<file path="src/rtl/scan_timer_scheduler.sv">
// -----------------------------------------------------------------------------
// scan_timer_scheduler
//
// One shared CNT_W-bit decrementer time-multiplexed across NUM_CH scan-cycle
// timers. Each scan_cycle_clk edge services exactly one channel (round-robin
// pointer). Channels are configured over a cfg valid/ready handshake and
// started/stopped over an always-accepted cmd port.
//
// Ports:
//   scan_cycle_clk  one rising edge per scan cycle
//   rst_n           synchronous, active-low reset
//   cfg_valid/ready config write handshake (ready low while target is RUN)
//   cfg_ch          channel to configure
//   cfg_preset      reload value
//   cfg_mode        0 = one-shot, 1 = periodic auto-reload
//   cmd_valid       command strobe
//   cmd_ch          command target channel
//   cmd_op          00 nop, 01 start, 10 stop, 11 restart
//   ch_enabled      per-channel RUN flag
//   ch_done         per-channel sticky expiry flag
//   ch_expire       per-channel one-tick expiry pulse
//   svc_ch          channel serviced on the next edge
//   svc_count       current count of channel svc_ch
// -----------------------------------------------------------------------------
module scan_timer_scheduler #(
  parameter int NUM_CH = 4,
  parameter int CNT_W  = 10,
  parameter int CH_W   = $clog2(NUM_CH)
) (
  input  logic              scan_cycle_clk,
  input  logic              rst_n,
  input  logic              cfg_valid,
  output logic              cfg_ready,
  input  logic [CH_W-1:0]   cfg_ch,
  input  logic [CNT_W-1:0]  cfg_preset,
  input  logic              cfg_mode,
  input  logic              cmd_valid,
  input  logic [CH_W-1:0]   cmd_ch,
  input  logic [1:0]        cmd_op,
  output logic [NUM_CH-1:0] ch_enabled,
  output logic [NUM_CH-1:0] ch_done,
  output logic [NUM_CH-1:0] ch_expire,
  output logic [CH_W-1:0]   svc_ch,
  output logic [CNT_W-1:0]  svc_count
);

  typedef enum logic [1:0] {
    ST_IDLE = 2'd0,
    ST_RUN  = 2'd1,
    ST_DONE = 2'd2
  } ch_state_e;

  localparam logic [1:0] OP_NOP     = 2'b00;
  localparam logic [1:0] OP_START   = 2'b01;
  localparam logic [1:0] OP_STOP    = 2'b10;
  localparam logic [1:0] OP_RESTART = 2'b11;

  ch_state_e        state_q  [NUM_CH];
  ch_state_e        state_d  [NUM_CH];
  logic [CNT_W-1:0] preset_q [NUM_CH];
  logic [CNT_W-1:0] preset_d [NUM_CH];
  logic [CNT_W-1:0] count_q  [NUM_CH];
  logic [CNT_W-1:0] count_d  [NUM_CH];
  logic [NUM_CH-1:0] mode_q,   mode_d;
  logic [NUM_CH-1:0] sticky_q, sticky_d;   // periodic-mode done flag
  logic [NUM_CH-1:0] expire_q, expire_d;
  logic [CH_W-1:0]   ptr_q,    ptr_d;

  logic             cfg_we;
  logic [CNT_W-1:0] load_val;

  // The only combinational input-to-output path in the block.
  assign cfg_ready = (state_q[cfg_ch] != ST_RUN);
  assign cfg_we    = cfg_valid && cfg_ready;

  // NOTE: every always_comb output gets a default before any branch; a path
  // that leaves one unassigned would infer a latch.
  always_comb begin
    ptr_d    = ptr_q + CH_W'(1);
    mode_d   = mode_q;
    sticky_d = sticky_q;
    expire_d = '0;
    load_val = '0;
    for (int i = 0; i < NUM_CH; i++) begin
      state_d[i]  = state_q[i];
      preset_d[i] = preset_q[i];
      count_d[i]  = count_q[i];

      if (cfg_we && (cfg_ch == CH_W'(i))) begin
        preset_d[i] = cfg_preset;
        mode_d[i]   = cfg_mode;
      end

      // A same-edge config write is bypassed into the start/restart load.
      load_val = (cfg_we && (cfg_ch == CH_W'(i))) ? cfg_preset : preset_q[i];

      if (cmd_valid && (cmd_ch == CH_W'(i)) && (cmd_op != OP_NOP)) begin
        // Any real command owns the channel this edge; service is skipped.
        unique case (cmd_op)
          OP_START: begin
            if (state_q[i] != ST_RUN) begin
              state_d[i]  = ST_RUN;
              count_d[i]  = load_val;
              sticky_d[i] = 1'b0;
            end
          end
          OP_STOP: begin
            state_d[i]  = ST_IDLE;
            count_d[i]  = '0;
            sticky_d[i] = 1'b0;
          end
          OP_RESTART: begin
            state_d[i]  = ST_RUN;
            count_d[i]  = load_val;
            sticky_d[i] = 1'b0;
          end
          default: ;
        endcase
      end else if ((ptr_q == CH_W'(i)) && (state_q[i] == ST_RUN)) begin
        if (count_q[i] != '0) begin
          count_d[i] = count_q[i] - CNT_W'(1);
        end else begin
          expire_d[i] = 1'b1;
          if (mode_q[i]) begin
            count_d[i]  = preset_q[i];
            sticky_d[i] = 1'b1;
          end else begin
            state_d[i] = ST_DONE;
          end
        end
      end
    end
  end

  // NOTE: sequential state uses non-blocking assignments only, so every flop
  // samples the pre-edge value of every other flop.
  always_ff @(posedge scan_cycle_clk) begin
    if (!rst_n) begin
      // NOTE: the per-channel arrays are real state that must read as zero
      // after reset, so they are reset element by element like any flop.
      for (int i = 0; i < NUM_CH; i++) begin
        state_q[i]  <= ST_IDLE;
        preset_q[i] <= '0;
        count_q[i]  <= '0;
      end
      mode_q   <= '0;
      sticky_q <= '0;
      expire_q <= '0;
      ptr_q    <= '0;
    end else begin
      for (int i = 0; i < NUM_CH; i++) begin
        state_q[i]  <= state_d[i];
        preset_q[i] <= preset_d[i];
        count_q[i]  <= count_d[i];
      end
      mode_q   <= mode_d;
      sticky_q <= sticky_d;
      expire_q <= expire_d;
      ptr_q    <= ptr_d;
    end
  end

  always_comb begin
    for (int i = 0; i < NUM_CH; i++) begin
      ch_enabled[i] = (state_q[i] == ST_RUN);
      ch_done[i]    = (state_q[i] == ST_DONE) || sticky_q[i];
    end
  end

  assign ch_expire = expire_q;
  assign svc_ch    = ptr_q;
  assign svc_count = count_q[ptr_q];

endmodule

</file>
<file path="config.mk">
export PLATFORM = asap7
export DESIGN_NAME = scan_timer_scheduler
export DESIGN_NICKNAME = d
export VERILOG_FILES = /design/src/rtl/scan_timer_scheduler.sv
export SDC_FILE = /design/constraint.sdc
export NUM_CORES = 1
export LEC_CHECK = 0
export BUFFER_PORTS_ARGS = -buffer_cell BUFx2_ASAP7_75t_R
export CORE_ASPECT_RATIO = 2
export CORE_UTILIZATION = 55
export CORNER = WC
export DETAILED_ROUTE_END_ITERATION = 12
export PLACE_DENSITY = 0.73
export SLEW_MARGIN = 40
export SYNTH_ARGS = -nofsm -noshare
export SYNTH_HDL_FRONTEND = slang
export SYNTH_SLANG_ARGS = --single-unit
</file>
<file path="constraint.sdc">
# times in ps, capacitances in fF
create_clock -name scan_cycle_clk -period 810 [get_ports scan_cycle_clk]
set_input_delay 40.5 -clock scan_cycle_clk [delete_from_list [all_inputs] [get_ports scan_cycle_clk]]
set_output_delay 40.5 -clock scan_cycle_clk [all_outputs]
set_load 3 [all_outputs]
</file>
# Yosys cells after proc, flatten, opt, wreduce, memory -nomap -nowiden
# Memory sizes are Yosys's and may differ from the RTL's. A register that Yosys moved wholly into a read port is not among the register bits.
# Index checks and enable logic that the tools add are counted.
# op_classes
add_sub_neg	5
n_eq_ne	37
mux	95
n_bitwise	17
n_reduce_logical	46
# ops
cell	count
$mux 10	32
$pmux 10 s3	4
$mux 2	25
$reduce_bool 10->1	4
$sub 10x1->10 const B	4
$mux 1	26
$eq 2x2->1 const B	12
$pmux 2 s3	4
$reduce_and 5->1	4
$reduce_bool 2->1	9
$logic_and 1x1->1	17
$eq 2x1->1 const B	8
$ne 3x2->1 const B	4
$ne 3x3->1 const B	4
$or 1x1->1	12
$reduce_or 3->1	4
$ne 2x1->1 const B	5
$ne 2x2->1 const B	4
$pmux 1 s2	4
$logic_not 2->1	3
$not 1->1	5
$logic_or 1x1->1	4
$add 2x1->2 const B	1
$reduce_or 2->1	1
# word_totals
ff_bits	14
ramBits	88
input_bits	21
out_inout_bits	25
word_cells	216
memories	3
# memory_table
memory	depth	width	read_ports	rd_clocked_by_memory_dff	write_ports	line	rtl
count_q	4	10	5	1	4	62	logic [CNT_W-1:0] count_q [NUM_CH];
preset_q	4	10	4	0	4	60	logic [CNT_W-1:0] preset_q [NUM_CH];
state_q	4	2	5	0	4	58	ch_state_e state_q [NUM_CH];

# Longest topological paths before layout
# Gate-level depths: netlist of the first run.
# An unclocked memory read counts as a cell.
# logic_depth
ltp_word	9
ltp_mapped	9

# Worst setup path before layout of the first run
# No wires, ideal clock.
# synth_path
path_type	reg-to-reg
from	mem count_q[0][0]
to	mem count_q[0][0]
setup_time_ps	26.8
t_arrival_ps	463.7
required_ps	783.2
path_slack_ps	319.4
path_stages_with_launch	9
cell_sequence	DFFHQNx1 AND5x2 AND4x2 AND3x4 AO32x1 BUFx6f AO21x1 OA211x2 BUFx6f
# synth_lines
item	line
from (decl)	62

==> results.ini, run 1 <==
[critical_path]
worstPathRequired_ps=890
critical_path_class=flip-flop to flip-flop
rrSetupSlack_ps=214
end_kind=flip-flop
path_cells=AND4x1 -> AND4x1 -> NAND2x1 -> AOI21x1 -> BUFx3 -> BUFx3 -> OR4x1 -> AND3x1
crit_fanout=12
max_stage_delay_ps=131
cp_data_arrival_time_ps=676
worstSetupStartpointType=flip-flop
cp_slowest_cell=AND4x1

[pwr]
p_leak_uw=1.29
p_per_area_mw_per_mm2=3030
ir_drop_v=0.00126
design_power_total_uw=305

[routing]
wl_um=2350
routed.top_layer=M5
post_drt_wl_per_cell_um=2.50
num_vias=7370
drt_first_pass_iters=5
ant_nets=0
routed-wl-m3_um=1320
m4_length_um=249
remaining_drc_errors=0
m2_length_um=738
avgViaCountPerCell=7.86
drt_iter0_drc=228

[synth]
synth-seq-cells=102
synth_top_area_share_pct=30.4
yosysWarnings=1
synth-compound-area-share_pct=27.3
ys_types=38
synthArstFlopShare_pct=0
syn_nets=843
ys_seq_area_share_pct=30.4
synth_comb_area_leader=simple AND/OR/NAND/NOR gates
synthFlopType=DFFHQNx1
netlist_top_cells_area=DFFHQNx1, OA211x2, NAND2x1
avgSynthCellArea_um2=0.119
synth_fa_ha_area_share_pct=0
synth_xor_area_share_pct=2.79
synth_area_um2=97.8
synthSimpleGateAreaFrac_pct=27.5
yosysTopAreaCell=DFFHQNx1
netlist_instances=822

[cts]
clk_pin_slew_ps=47
htree_levels=3
cts.path.max_buffers=2
cts_root_buffer=BUFx4
clk_latency_ps=102
cts_tree=built
cts_buffers=9
clock-sinks=102

[sta]
tns_ps=0
slew_violations=0
final-setup-viol-count=0
fin_crit_ps=596
hold_viol=0
finClkSkew_ps=9.07
fin_crit_sh_pct=73.5
worst_pin_slew_ps=178
relSlewSlack_pct=44.4
rsz0062_at_grt=no
fmax_mhz=1680

[global_routing]
grt-ovfl-total=0
grt_pass1_vias=6608
grt_pass1_wl_um=3540
grt_use_total_pct=11.8
grt_max_degree=54

[finish]
ff_latch_area_um2=29.8
nFillCells=954
synthToLayoutAreaGrowth_pct=3.24
diodes=0
nets=816
drive_gt1_share_pct=31.8
multiInputGateArea_um2=56.3

[die]
die_y_um=20.9
die_w_um=11.4
initial_core_util_pct=55.9
dieArea_um2=238
core_area_um2=175
placementRows=69
io-pin-count=46

[run]
drv_cap=0

[status]
status=finished clean

[place]
hpwl_um=1750
port_buffers=45
gp_congestion=0.591

[worst_hold_path]
hold_class=input port to flip-flop

worst max-delay path: cells and delay by family (launching register included):
kind | cells | cell delay [ps]
and+or+nand+nor | 5 | 325
DFF | 1 | 115
buffers and inverters | 2 | 91
AOI/OAI and AO/OA | 1 | 40
logic make-up after synthesis:
family	after synthesis
buffers and inverters	180
XOR/XNOR	17
AND/OR/NAND/NOR	289
AO/OA/AOI/OAI	234
flip-flops	102
repair_timing:
action | CTS | global route
setup buffers | 0 | 0
hold buffers | 3 | 4
gates resized for setup | 0 | 0
endpoints found under the hold margin | 8 | 8
area by class of cell:
| type | count | area share (%) |
|---|---|---|
| well taps | 138 | 3.99 |
| flip-flops and latches | 102 | 29.5 |
| clock buffers | 12 | 1.66 |
| clock inverters | 4 | 0.289 |
| multi-input cells | 540 | 55.8 |
| repair buffers | 68 | 5.59 |
| inverters | 74 | 3.22 |
flip-flops by register name, indices dropped and copies added (netlist names):
name / flops
count_q: 40
preset_q: 40
state_q: 8
sticky_q: 4
mode_q: 4
svc_ch: 2
ch_expire: 4
path summary, 6_finish.rpt:
path	start	to	depth (start not counted)
worst min register to register	state_q[3][0]	state_q[3][0]	2
worst max-delay path	count_q[3][0]	count_q[3][9]	8
worst min-delay path	cfg_preset[4]	preset_q[3][4]	2
worst max register to register	count_q[3][0]	count_q[3][9]	8
cells in the mapped netlist (all sizes together), types with 20 or more instances:
cell and n:
OA211 81, AO21 62, AOI21 25, DFFHQN 102, AND4 21, OR3 20
NOR2 20, AND2 32, INV 74, NAND2 107, BUF 106, AND3 58
stage by stage:
stage	util, %	hold WS [ps]	setup WS [ps]	cells	cell area (µm²)
2_1_floorplan	-	63.6	319	822	97.8
3_3_place_gp	55.4	97.7	203	904	97.0
3_5_place_dp	55.8	98.2	226	911	97.7
4_1_cts	57.1	2.43	219	930	99.9
5_1_grt	57.7	0.162	194	938	101
6_report	57.7	4.60	214	938	101
cells in the final DEF, fill, tap and decap left out, types with 18 or more instances in the layout:
cell type,instances
INVx1,73
AO32x1,18
AND3x1,57
AOI21x1,25
NOR2x1,20
OR3x1,20
BUFx2,55
AND2x2,32
NAND2x1,107
OA211x2,81
AND4x1,18
AO21x1,60
DFFHQNx1,101
power by group:
part           switching [µW]  total, µW  leakage [µW]  internal [µW]
clock network            40.5       73.4        0.0351           32.9
logic                    49.6       97.9         0.985           47.3
registers                8.52        134         0.266            125
total                    98.6        305          1.29            206
routing by layer:
layer  vias up  track usage, %
M3         508            27.6
M1        2790               -
M4          42            2.41
M7           -               0
M5           0            2.54
M2        4030            23.7
M6           0               0
Power figures use the tool's default switching activity.
==> run 2, diff against run 1 <==
Settings changed: PLACE_DENSITY 0.73 to 0.76.
Clock period 810 ps to 540 ps, I/O delays scaled along.
==> run 2 against run 1 <==
Against the previous run: clock skew shrank 0.85 ps; flip-flop and latch count unchanged; design area increased by 1.9%; setup slack got worse by 200 ps; non-clock buffer count rose by 26; combinational power increased by 57%; total power up 54%; worst hold slack improved by 1.4 ps; critical path type unchanged.
==> results.ini, run 2 (synthesized netlist as in run 1, its figures left out) <==
[routing]
post_drt_wl_per_cell_um=2.49  ; -0.46%
drt_first_pass_iters=4  ; -1
num_vias=7642  ; +3.7%
ant_nets=0  ; unchanged
remaining_drc_errors=0  ; unchanged
wl_um=2400  ; +2.3%
avgViaCountPerCell=7.93  ; +0.89%
drt_iter0_drc=223  ; -2.2%

[finish]
mostFrequentLayoutCells=NAND2x1, DFFHQNx1, BUFx2
diodes=0  ; unchanged
fin_cells=964  ; +2.8%
drive_gt1_share_pct=33.8  ; +2.0 points
nets=842  ; +3.2%
reg_top3=count_q (40), preset_q (40), state_q (8)
synthToLayoutAreaGrowth_pct=5.22
final_common_cell=NAND2x1

[critical_path]
worstRegToRegCells=7  ; -1
cp_top_family=simple AND/OR/NAND/NOR gates
path_cells=AND5x2 -> AND4x2 -> AND3x4 -> AO32x1 -> BUFx3 -> AO221x1 -> AND3x1
critPathBufInv=1  ; -1
critical_path_class=flip-flop to flip-flop
max_stage_delay_ps=92  ; -39 ps
worstSetupStartpointType=flip-flop
worstPathRequired_ps=618  ; -272 ps
crit_fanout=20  ; +8
cp.depth=7  ; -1
cp_data_arrival_time_ps=601  ; -74 ps
end_kind=flip-flop
cp_slowest_cell=DFFHQNx1

[place]
gp_congestion=0.605  ; +2.4%
hpwl_um=1810  ; +3.4%
place_inst=932  ; +2.3%
port_buffers=45  ; unchanged

[die]
core_area_um2=175  ; unchanged
die_y_um=20.9  ; unchanged
io-pin-count=46  ; unchanged
placementRows=69  ; unchanged
die_w_um=11.4  ; unchanged
initial_core_util_pct=55.9  ; unchanged
dieArea_um2=238  ; unchanged

[cts]
cts.path.max_buffers=2  ; unchanged
cts_tree=built
clk_latency_ps=101  ; about the same
clk_pin_slew_ps=47  ; about the same
cts_buffers=9  ; unchanged
cts_root_buffer=BUFx4
htree_levels=3  ; unchanged
clock-sinks=102  ; unchanged

[pwr]
p_leak_uw=1.32  ; +2.4%
p_per_area_mw_per_mm2=4580  ; +51%
ir_drop_v=0.00138  ; +9.5%

[global_routing]
grt_pass1_wl_um=3620  ; +2.4%
grt-ovfl-total=0  ; unchanged
grt_use_total_pct=12.1  ; +0.34 points
grt_pass1_vias=6899  ; +4.4%
grt_max_degree=54  ; unchanged

[sta]
fin_crit_sh_pct=96.9  ; +23 points
fmax_mhz=1910  ; +14%
final-setup-viol-count=0  ; unchanged
worst_pin_slew_ps=171  ; -7.09 ps
tns_ps=0  ; unchanged
slew_violations=0  ; unchanged
relSlewSlack_pct=46.6  ; +2.2 points
finClkSkew_ps=8.22  ; -0.851 ps
fin_crit_ps=523  ; -72.4 ps
hold_viol=0  ; unchanged
rsz0062_at_grt=no

[worst_hold_path]
hold_class=input port to flip-flop
whs_path_depth=4  ; +2

[status]
status=finished clean

[run]
drv_cap=0  ; unchanged

run 2: cell count changes in the layout (fill, tap and decap cells not counted):
cell	change
BUFx3	-3
BUFx6f	-2
BUFx12	+1
BUFx2	+32
AO32x1	+1
BUFx4f	+2
INVx3	-4
AO32x2	-1
run 2: final timing paths:
path	to	slack (ps)	startpoint
min reg2reg	state_q[3][0]	100	state_q[3][0]
max reg2reg	count_q[0][7]	17	count_q[0][1]
min	state_q[0][0]	6	cmd_op[1]
max	count_q[0][7]	17	count_q[0][1]
run 2: per-layer routing:
layer  vias to the layer above  share of wire [%]  track usage [%]  routed length [µm]
M6                           0                  0                0                   0
M2                        4192                 31             23.4                 741
M3                         552                 56             28.6                1350
M7                           -                  0                0                   0
M5                           0                3.6             3.87                  87
M1                        2842                  -                -                   -
M4                          56                9.2             2.13                 221
run 2: final cells by class:
| cell class | count | area (µm²) |
|---|---|---|
| fill | 973 | 72.2 |
| multi-input combinational | 540 | 56.3 |
| sequential | 102 | 29.8 |
| timing repair buffer | 94 | 7.38 |
| tap | 138 | 4.02 |
| inverter | 74 | 3.25 |
| clock buffer | 16 | 2.19 |
run 2: metrics by stage:
| stage | instance area (µm²) | utilization (%) | setup WS (ps) | hold slack (ps) | power, µW |
|---|---|---|---|---|---|
| 3_3_place_gp | 99.2 | 56.7 | 36.5 | 94.2 | 354 |
| 6_report | 103 | 58.8 | 16.8 | 5.99 | 471 |
| 4_1_cts | 102 | 58.4 | 21.4 | 1.09 | 468 |
| 3_5_place_dp | 99.2 | 56.7 | 27.3 | 95.5 | 355 |
| 2_1_floorplan | 97.8 | - | 49.4 | 50.1 | 339 |
| 5_1_grt | 103 | 58.8 | 2.11 | 3.32 | 481 |
run 2: worst reg2reg max path, stage delays in order (launching register included):
cell	delay (ps)
DFFHQNx1	92
AND5x2	74
AND4x2	72
AND3x4	68
AO32x1	48
BUFx3	60
AO221x1	51
AND3x1	37
run 2: timing repair:
item / 4_1_cts / 5_1_grt
gates resized for setup: 0 / 0
endpoints found under the hold margin: 32 / 6
setup buffers: 0 / 0
hold buffers: 12 / 2
run 2: where the power goes:
group | switching, µW | internal, µW | leakage, µW
sequential | 9.73 | 188 | 0.266
combinational | 79.6 | 73.9 | 1.01
clock | 59.1 | 59.4 | 0.0398
==> run 3, diff against run 2 <==
Settings changed: ABC_AREA from default to 1, ABC_CLOCK_PERIOD_IN_PS from default to 610, PLACE_DENSITY 0.76 to 0.73.
Clock period 540 ps to 610 ps, I/O delays scaled along.
==> run 3 against run 2 <==
Against the previous run: utilization is 0.22 points higher; design area is 9.0% higher; non-clock buffer count is 24 lower; global-route usage is 0.82 points lower; sequential power is 12% lower; via count is 5.5% lower; worst hold slack better by 8.2 ps; critical endpoint is now count_q[3][6]; combinational power is 4% higher.
==> results.ini, run 3 <==
[sta]
worst_pin_slew_ps=181  ; +9.77 ps
final-setup-viol-count=0  ; unchanged
fmax_mhz=1840  ; -4.0%
rsz0062_at_grt=no
finClkSkew_ps=8.60  ; +0.377 ps
fin_ws_ps=65.1  ; +48.4 ps
fin_crit_ps=545  ; +21.6 ps
hold_viol=0  ; unchanged
fin_crit_sh_pct=89.3  ; -7.6 points
relSlewSlack_pct=43.5  ; -3.1 points
tns_ps=0  ; unchanged
slew_violations=0  ; unchanged

[pwr]
ir_drop_v=0.00184  ; +34%
p_per_area_mw_per_mm2=3880  ; -15%
p_leak_uw=1.35  ; +2.1%

[cts]
htree_levels=3  ; unchanged
clock-sinks=102  ; unchanged
cts_resized=0  ; unchanged
cts_tree=built
cts_buffers=9  ; unchanged
cts.path.max_buffers=2  ; unchanged
clk_pin_slew_ps=49  ; +2 ps
clk_latency_ps=103  ; +2 ps
cts_setup_buffers=0  ; unchanged
cts_root_buffer=BUFx4
cts_hold_buffers=6  ; -6

[synth]
synth_top_area_share_pct=28.1  ; -2.3 points
syn_nets=898  ; +6.5%
yosysWarnings=1  ; unchanged
avgSynthCellArea_um2=0.120  ; +1.3%
synthFlopType=DFFHQNx1
synth_most_common_cell=INVx1
synth-seq-cells=102  ; unchanged
synthArstFlopShare_pct=0  ; unchanged
synth_commonest_cells=INVx1, AOI21x1, DFFHQNx1, NAND2x1, OAI21x1
netlist_instances=877  ; +6.7%
synth_area_um2=106  ; +8.1%
ys_types=34  ; -11%
netlist_top_cells_area=DFFHQNx1, AOI21x1, OAI21x1
yosysTopAreaCell=DFFHQNx1
ys_seq_area_share_pct=28.1  ; -2.3 points

[global_routing]
grt_pass1_wl_um=3530  ; -2.7%
grt_use_total_pct=11.3  ; -0.82 points
grt-ovfl-total=0  ; unchanged
grt_pass1_vias=6828  ; -1.0%
grt_max_degree=44  ; -19%

[place]
pre_cts_slack_ps=73.1  ; +45.7 ps
hpwl_um=1730  ; -4.2%
gp_congestion=0.588  ; -2.9%
place_inst=1029  ; +10%
port_buffers=45  ; unchanged

[worst_hold_path]
worstHoldStart=cfg_preset[1]
hold_end=preset_q[1][1]
whs_path_depth=4  ; unchanged
hold_class=input port to flip-flop

[critical_path]
critPathBufInv=2  ; +1
cp_slowest_cell=DFFHQNx1
cp_data_arrival_time_ps=623  ; +22 ps
worstPathRequired_ps=688  ; +70 ps
path_cells=NOR2x2 -> INVx1 -> AOI21x1 -> NOR2x1 -> AOI21x1 -> BUFx3 -> AND3x1 -> OAI21x1 -> AOI21x1
end_kind=flip-flop
worstSetupStartpointType=flip-flop
crit_fanout=16  ; -20%
rrSetupSlack_ps=65  ; +48 ps
worstRegToRegCells=9  ; +2
cp_top_family=compound AO/OA/AOI/OAI gates
critical_path_class=flip-flop to flip-flop
max_stage_delay_ps=109  ; +17 ps
cp.depth=9  ; +2
cp_common_cell=AOI21x1
reg2reg_from=state_q[0][1]
r2r-end=count_q[3][6]

[run]
drv_cap=0  ; unchanged

[die]
io-pin-count=46  ; unchanged
placementRows=72  ; +4.3%
die_y_um=21.6  ; +3.6%
core_area_um2=190  ; +8.5%
dieArea_um2=255  ; +7.0%
die_w_um=11.8  ; +3.3%
initial_core_util_pct=55.6  ; -0.25 points

[finish]
fin_cells=1055  ; +9.4%
final_common_cell=INVx1
diodes=0  ; unchanged
drive_gt1_share_pct=23.6  ; -10 points
mostFrequentLayoutCells=INVx1, AOI21x1, NAND2x1, DFFHQNx1, OAI21x1
synthToLayoutAreaGrowth_pct=6.09
utilization_pct=59.0  ; +0.22 points
nets=927  ; +10%
reg_top3=count_q (40), preset_q (40), state_q (8)

[routing]
avgViaCountPerCell=6.85  ; -14%
num_vias=7223  ; -5.5%
wl_um=2270  ; -5.7%
drt_first_pass_iters=3  ; -1
drt_iter0_drc=108  ; -52%
remaining_drc_errors=0  ; unchanged
post_drt_wl_per_cell_um=2.15  ; -14%
ant_nets=0  ; unchanged

[status]
status=finished clean

## run 3: cell count changes after synthesis, moves of 16 or more
cell / previous run / this run
OAI21x1: 5 / 88
AOI21x1: 25 / 106
OA211x2: 81 / 2
AND3x1: 57 / 6
BUFx2: 80 / 29
INVx1: 74 / 116
NAND3x1: 1 / 34
NOR2x1: 20 / 50
AND2x2: 32 / 53
AO32x1: 19 / 0
OR3x1: 20 / 4
## run 3: logic make-up after synthesis
logic type	after synthesis	synth area share [%]
xor+xnor	10	1.52
buf+inv	182	10.7
flops	102	28.1
compound gates	303	32.4
simple gates	280	27.3
## run 3: area by class of cell
type	instances	area (µm²)
Clock buffer	13	1.79
Clock inverter	3	0.248
Fill cell	1072	77.9
Inverter	130	6.02
Multi-Input combinational cell	593	64.7
Sequential cell	102	29.7
Tap cell	144	4.20
Timing Repair Buffer	70	5.42
## run 3: where the power goes
group	internal, µW	leakage (µW)	switching [µW]
combinational	60.7	1.05	98.1
clock	45.7	0.0367	54.5
sequential	167	0.263	7.58
total	273	1.35	160
## run 3: worst max path at each step
stage	start	slack [ps]	end
2_1_floorplan	count_q[0][0]	183	count_q[0][0]
4_1_cts	state_q[0][1]	70	count_q[3][6]
3_3_place_gp	cfg_ch[0]	78	count_q[3][6]
5_1_grt	state_q[0][1]	50	count_q[3][6]
3_5_place_dp	cfg_ch[0]	73	count_q[3][6]
6_report	state_q[0][1]	65	count_q[3][6]
## run 3: layer usage
metal / global-route usage, % / up-vias / routed length, µm
M1: - / 2910 / -
M2: 22.3 / 3975 / 748
M3: 26.4 / 313 / 1300
M4: 2.10 / 25 / 170
M5: 3.17 / 0 / 50
M6: 0 / 0 / 0
M7: 0 / - / 0
## run 3: per-stage QoR
stage               cell area, µm²  power, µW  hold WS (ps)
global placement               109        338          78.7
CTS                            112        433          9.20
global route                   112        448          7.59
floorplan                      106        320          67.8
finish                         112        435          14.2
detailed placement             109        339          80.6
## run 3: tightest hold or removal path, delay by kind of cell
| family | cells | cell delay [ps] |
|---|---|---|
| buffers and inverters | 1 | 38 |
| and+or+nand+nor | 3 | 76 |
